[src/rtl/op_pkg.sv]
// op_pkg: fetch state encoding and opcode RAM geometry shared with the loader side
package op_pkg;
    typedef enum logic [1:0] {IDLE, RUN, HOLD} state_e;
    localparam int OP_DATA_W = 8;
    localparam int OP_ADDR_W = 4;
endpackage

[src/rtl/op_fetch_fifo.sv]
// op_fifo: first-word-fall-through prefetch FIFO; an empty FIFO passes the pushed word straight to the head
module op_fifo import op_pkg::*; #(
    parameter int W     = OP_DATA_W + OP_ADDR_W,
    parameter int DEPTH = 2
) (
    input  logic                     clk,
    input  logic                     rst,
    input  logic                     push,
    input  logic                     pop,
    input  logic                     flush,
    input  logic [W-1:0]             din,
    output logic [W-1:0]             dout,
    output logic                     valid,
    output logic [$clog2(DEPTH):0]   count
);
    localparam int PW = $clog2(DEPTH);
    localparam int CW = PW + 1;
    logic [W-1:0]  mem_q [DEPTH];
    logic [PW-1:0] wr_q, wr_d, rd_q, rd_d;
    logic [CW-1:0] cnt_q, cnt_d;
    logic          empty, wr_en, rd_en;
    assign empty = cnt_q == '0;
    assign valid = !empty || push;
    assign dout  = !empty ? mem_q[rd_q] : push ? din : '0;
    assign rd_en = pop && !empty;
    assign wr_en = push && !(empty && pop);
    assign count = cnt_q;
    always_comb begin
        wr_d  = flush ? '0 : wr_q + PW'(wr_en);
        rd_d  = flush ? '0 : rd_q + PW'(rd_en);
        cnt_d = flush ? '0 : cnt_q + CW'(wr_en) - CW'(rd_en);
    end
    always_ff @(posedge clk)
        if (wr_en) mem_q[wr_q] <= din;
    always_ff @(posedge clk) begin
        if (rst) begin
            wr_q  <= '0;
            rd_q  <= '0;
            cnt_q <= '0;
        end else begin
            wr_q  <= wr_d;
            rd_q  <= rd_d;
            cnt_q <= cnt_d;
        end
    end
    always_ff @(posedge clk)
        if (!rst) assert (!(push && !pop && !flush && cnt_q == CW'(DEPTH)));
endmodule

[src/rtl/op_fetch.sv]
// op_fetch: opcode RAM reader with read-latency tracking, prefetch FIFO, jump flush and loader hold
module op_fetch import op_pkg::*; #(
    parameter int ADDR_W     = OP_ADDR_W,
    parameter int DATA_W     = OP_DATA_W,
    parameter int RD_LAT     = 1,
    parameter int FIFO_DEPTH = 2
) (
    input  logic              clk,
    input  logic              rst,
    input  logic              start,
    input  logic [ADDR_W-1:0] start_addr,
    input  logic              jump,
    input  logic [ADDR_W-1:0] jump_addr,
    input  logic              load_busy,
    output logic              ram_ce,
    output logic              ram_oce,
    output logic [ADDR_W-1:0] ram_ad,
    input  logic [DATA_W-1:0] ram_dout,
    output logic [DATA_W-1:0] op,
    output logic [ADDR_W-1:0] op_pc,
    output logic              op_valid,
    input  logic              op_ready,
    output logic              running
);
    localparam int FCW = $clog2(FIFO_DEPTH) + 1;
    localparam int CW  = $clog2(FIFO_DEPTH + RD_LAT) + 1;
    state_e            state_q, state_d;
    logic [ADDR_W-1:0] pc_q, pc_d, ad_q, ad_d;
    logic [RD_LAT-1:0] pv_q, pv_d;
    logic [ADDR_W-1:0] pa_q [RD_LAT];
    logic [ADDR_W-1:0] pa_d [RD_LAT];
    logic [FCW-1:0]    fifo_cnt;
    logic [CW-1:0]     inflight;
    logic              flush, push, pop;
    assign pop = op_valid && op_ready;
    always_comb begin
        flush    = jump && state_q != IDLE;
        inflight = '0;
        for (int i = 0; i < RD_LAT; i++) inflight = inflight + CW'(pv_q[i]);
        // credit: never have more reads outstanding than the FIFO can absorb
        ram_ce   = state_q == RUN && !load_busy && !flush
                   && CW'(fifo_cnt) + inflight < CW'(FIFO_DEPTH);
        ram_oce  = !load_busy;
        ram_ad   = ram_ce ? pc_q : ad_q;
        running  = state_q != IDLE;
        push     = pv_q[RD_LAT-1] && !flush;
        pv_d[0]  = ram_ce;
        pa_d[0]  = pc_q;
        for (int i = 1; i < RD_LAT; i++) begin
            pv_d[i] = pv_q[i-1] && !flush;
            pa_d[i] = pa_q[i-1];
        end
        state_d  = (state_q == IDLE && start)     ? RUN  :
                   (state_q == RUN  && load_busy)  ? HOLD :
                   (state_q == HOLD && !load_busy) ? RUN  : state_q;
        pc_d     = (state_q == IDLE && start) ? start_addr :
                   flush                      ? jump_addr  :
                   ram_ce                     ? pc_q + 1'b1 : pc_q;
        ad_d     = ram_ce ? pc_q : ad_q;
    end
    always_ff @(posedge clk) begin
        if (rst) begin
            state_q <= IDLE;
            pc_q    <= '0;
            ad_q    <= '0;
            pv_q    <= '0;
        end else begin
            state_q <= state_d;
            pc_q    <= pc_d;
            ad_q    <= ad_d;
            pv_q    <= pv_d;
        end
    end
    always_ff @(posedge clk) pa_q <= pa_d;
    op_fifo #(.W(DATA_W + ADDR_W), .DEPTH(FIFO_DEPTH)) u_fifo (
        .clk   (clk),
        .rst   (rst),
        .push  (push),
        .pop   (pop),
        .flush (flush),
        .din   ({ram_dout, pa_q[RD_LAT-1]}),
        .dout  ({op, op_pc}),
        .valid (op_valid),
        .count (fifo_cnt)
    );
endmodule

[config.mk]
export PLATFORM = ihp-sg13g2
export DESIGN_NAME = op_fetch
export DESIGN_NICKNAME = d
export VERILOG_FILES = /design/src/rtl/op_pkg.sv /design/src/rtl/op_fetch_fifo.sv /design/src/rtl/op_fetch.sv
export SDC_FILE = /design/constraint.sdc
export NUM_CORES = 1
export LEC_CHECK = 0
export BUFFER_PORTS_ARGS = -buffer_cell sg13g2_buf_2
export CAP_MARGIN = 20
export CORE_MARGIN = 35
export CORE_UTILIZATION = 45
export CTS_BUF_LIST = sg13g2_buf_4
export CTS_CLUSTER_DIAMETER = 100
export DETAILED_ROUTE_END_ITERATION = 10
export PLACE_DENSITY = 0.73
export RECOVER_POWER = 25
export SETUP_SLACK_MARGIN = 0.15
export SLEW_MARGIN = 20
export SYNTH_ARGS = -nofsm -noshare
export SYNTH_HDL_FRONTEND = slang
export SYNTH_SLANG_ARGS = --single-unit
[constraint.sdc]
create_clock -name clk -period 2.8 [get_ports clk]
set_input_delay 0.56 -clock clk [delete_from_list [all_inputs] [get_ports clk]]
set_output_delay 0.56 -clock clk [all_outputs]
set_load 0.03 [all_outputs]
==> results.py <==
metrics = {
    "placed_design": {
        "dp.cells": 277,
        "place_area_um2": 4460,
        "portBuffers": 41,
        "post-dp-hpwl_um": 5440,
        "gp_congestion": 0.532,
    },
    "global_route": {
        "grt_pass1_wl_um": 10000,
        "groute.usage.overall_pct": 3.54,
        "grt_overflow": 0,
        "grt_max_degree": 9,
        "grt_pass1_vias": 1620,
        "grt_antenna_before_repair": 0,
    },
    "logic_synthesis": {
        "synth_flop_cell": "dfrbpq_1",
        "synth_top_cell_by_area": "dfrbpq_1",
        "postSynthCellCount": 195,
        "yosysSeqAreaShare_pct": 55.3,
        "syn_area_um2": 3810,
        "synth_top_area_share_pct": 55.3,
        "ys_warn_count": 1,
        "synth_area_leaders": "dfrbpq_1, mux2_1, a22oi_1",
        "synth_cell_types": 24,
        "ys_seq_elements": 43,
        "synth_area_per_cell_um2": 19.5,
    },
    "die": {
        "io_pins": 42,
        "die-area_um2": 26200,
        "start_util_pct": 47.8,
        "die_h_um": 162,
        "tapCellCount": 0,
        "die_x_um": 162,
        "num_rows": 23,
        "core_um2": 7970,
    },
    "drt": {
        "wl_um": 6800,
        "drtIter0Drc": 36,
        "dr_total_vias": 1525,
        "drc_errors": 0,
        "wl_per_cell_um": 23.4,
        "firstDrtPassIters": 4,
        "postRouteAntennaNets": 0,
        "avgViaCountPerCell": 5.24,
    },
    "critical_path": {
        "critical_path_class": "input port to primary output",
        "cp.arrival_ns": 1.60,
        "crit_required_ns": 2.24,
        "worst_setup_path_end_kind": "primary output",
        "worstSetupStartpointType": "input port",
        "critPathMaxFanout": 8,
    },
    "clock_network": {
        "root_buffer": "buf_4",
        "clock-sinks": 43,
        "cts_max_path_buffers": 2,
        "numCtsBuffers": 9,
        "postCtsHoldBufs": 0,
        "postCtsSetupRepairBufs": 0,
        "clk_latency_ns": 0.23,
        "cts_max_level": 3,
        "cts_tree": "built",
        "cts_resized": 0,
        "clk_pin_slew_ns": 0.04,
    },
    "power_and_ir_drop": {
        "p_sw_share_pct": 16.2,
        "p_seq_share_pct": 71.4,
        "p_comb_share_pct": 8.7,
        "power_leakage_nw": 227,
        "vdd_drop_max_uv": 1640,
        "pwr-share-clk_pct": 19.9,
        "p_per_area_nw_per_um2": 280,
        "p_sw_mw": 0.209,
        "internal-power_mw": 1.08,
    },
    "finish": {
        "finalNonFillerCells": 291,
        "post-route-util_pct": 57.9,
        "num_antenna_cells": 0,
        "area_delta_synth_final_pct": 21.2,
        "drive_above_1_share_pct": 17.2,
        "fillCellCount": 447,
        "nNetsFinal": 310,
        "post-route-cell-area_um2": 4620,
    },
    "sta": {
        "max_freq_mhz": 463,
        "rsz0062_at_grt": "false",
        "skew_ns": 0.00546,
        "period_needed_ns": 2.16,
        "fanout_violations": 0,
        "worst_slew_pin_slew_ns": 0.469,
        "final_hold_viol_count": 0,
        "finalSetupViolCount": 0,
        "slew_headroom_pct": 81.3,
        "slew_violations": 0,
        "setup_tns_ns": 0,
        "finalCritPeriodShare_pct": 77.1,
    },
    "worst_hold_path": {
        "min_path_type": "flop to flop",
    },
    "status": {
        "status": "finished, final reports clean",
    },
    "run": {
        "cap_violations": 0,
    },
}
final cells by class:
type / count / area, um^2 / share of cell area [%]
inverter: 19 / 103 / 2.24
multi-input combinational: 124 / 1510 / 32.8
timing repair buffer: 48 / 423 / 9.16
clock buffer: 9 / 131 / 2.83
clock inverter: 5 / 27.2 / 0.590
sequential: 43 / 2110 / 45.6
tie: 43 / 312 / 6.76
synth_stat cells (all sizes together) (4+ instances only):
cell type,n
a21oi,6
a22oi,13
buf,8
dfrbpq,43
inv,19
mux2,38
nand2,12
nor2,10
nor2b,7
o21ai,11
or2,4
routing by layer:
layer / wire length (um) / part of all wire (%) / global-route usage [%] / vias to the layer above
Metal5: 0 / 0 / 0 / -
Metal4: 60 / 0.88 / 0 / 0
Metal3: 3440 / 51 / 6.72 / 14
Metal2: 3300 / 48 / 7.47 / 657
Metal1: - / - / - / 854
worst max-delay path, stage by stage:
cell and delay (ns):
buf_2 0.07, o21ai_1 0.11, nand2_1 0.13, nor2_1 0.22, buf_1 0.22, a22oi_1 0.11, inv_1 0.05, buf_2 0.13
cells in the final DEF, fill, tap and decap left out:
| cell type | instances |
|---|---|
| a21o_1 | 3 |
| a21oi_1 | 6 |
| a221oi_1 | 3 |
| a22oi_1 | 13 |
| and2_1 | 1 |
| buf_1 | 7 |
| buf_2 | 41 |
| buf_4 | 9 |
| dfrbpq_1 | 43 |
| inv_1 | 24 |
| mux2_1 | 38 |
| nand2_1 | 12 |
| nand2b_1 | 3 |
| nand3_1 | 3 |
| nand4_1 | 2 |
| nor2_1 | 10 |
| nor2b_1 | 7 |
| nor3_1 | 2 |
| nor4_1 | 1 |
| o21ai_1 | 11 |
| or2_1 | 4 |
| tiehi | 43 |
| xnor2_1 | 3 |
| xor2_1 | 2 |
per-stage QoR:
| step | hold WS, ns | power [mW] | worst slack, ns |
|---|---|---|---|
| global placement | 0.197 | 1.04 | 0.670 |
| global route | 0.213 | 1.34 | 0.461 |
| detailed placement | 0.196 | 1.04 | 0.616 |
| floorplan | 0.193 | 1.01 | 1.05 |
| finish | 0.208 | 1.29 | 0.641 |
| CTS | 0.212 | 1.30 | 0.614 |
path summary, 6_finish.rpt:
check,to,start,slack [ns],cells after the start
max,op[0],jump,0.64,8
min,pa_q[3],pa_d[3],0.21,0
min reg2reg,pa_q[3],pa_d[3],0.21,0
max reg2reg,u_fifo.mem_q[0][7],state_q[1],1.29,4
power by group through the flow:
stage               clock, mW  combinational, mW  sequential [mW]
finish                  0.257              0.112            0.921
CTS                     0.266              0.113            0.921
global route            0.290              0.124            0.923
detailed placement          0              0.112            0.932
floorplan                   0             0.0831            0.924
global placement            0              0.110            0.930
registers in the layout, indices dropped and copies added (netlist names):
signal and cells:
u_fifo.rd_q 1, u_fifo.count 2, ad_q 4, pa_q 4, pv_q 1, state_q 2, u_fifo.mem_q 24, u_fifo.wr_q 1
pa_d 4
kinds of logic after synthesis:
family	Yosys count	synth area share, %
AO/OA/AOI/OAI	36	9.90
XOR/XNOR	5	1.91
buffers and inverters	27	4.76
other	1	0.191
AND/OR/NAND/NOR	45	9.82
flip-flops	43	55.3
multiplexers	38	18.1
No activity file was read; power rests on OpenSTA's default activity.
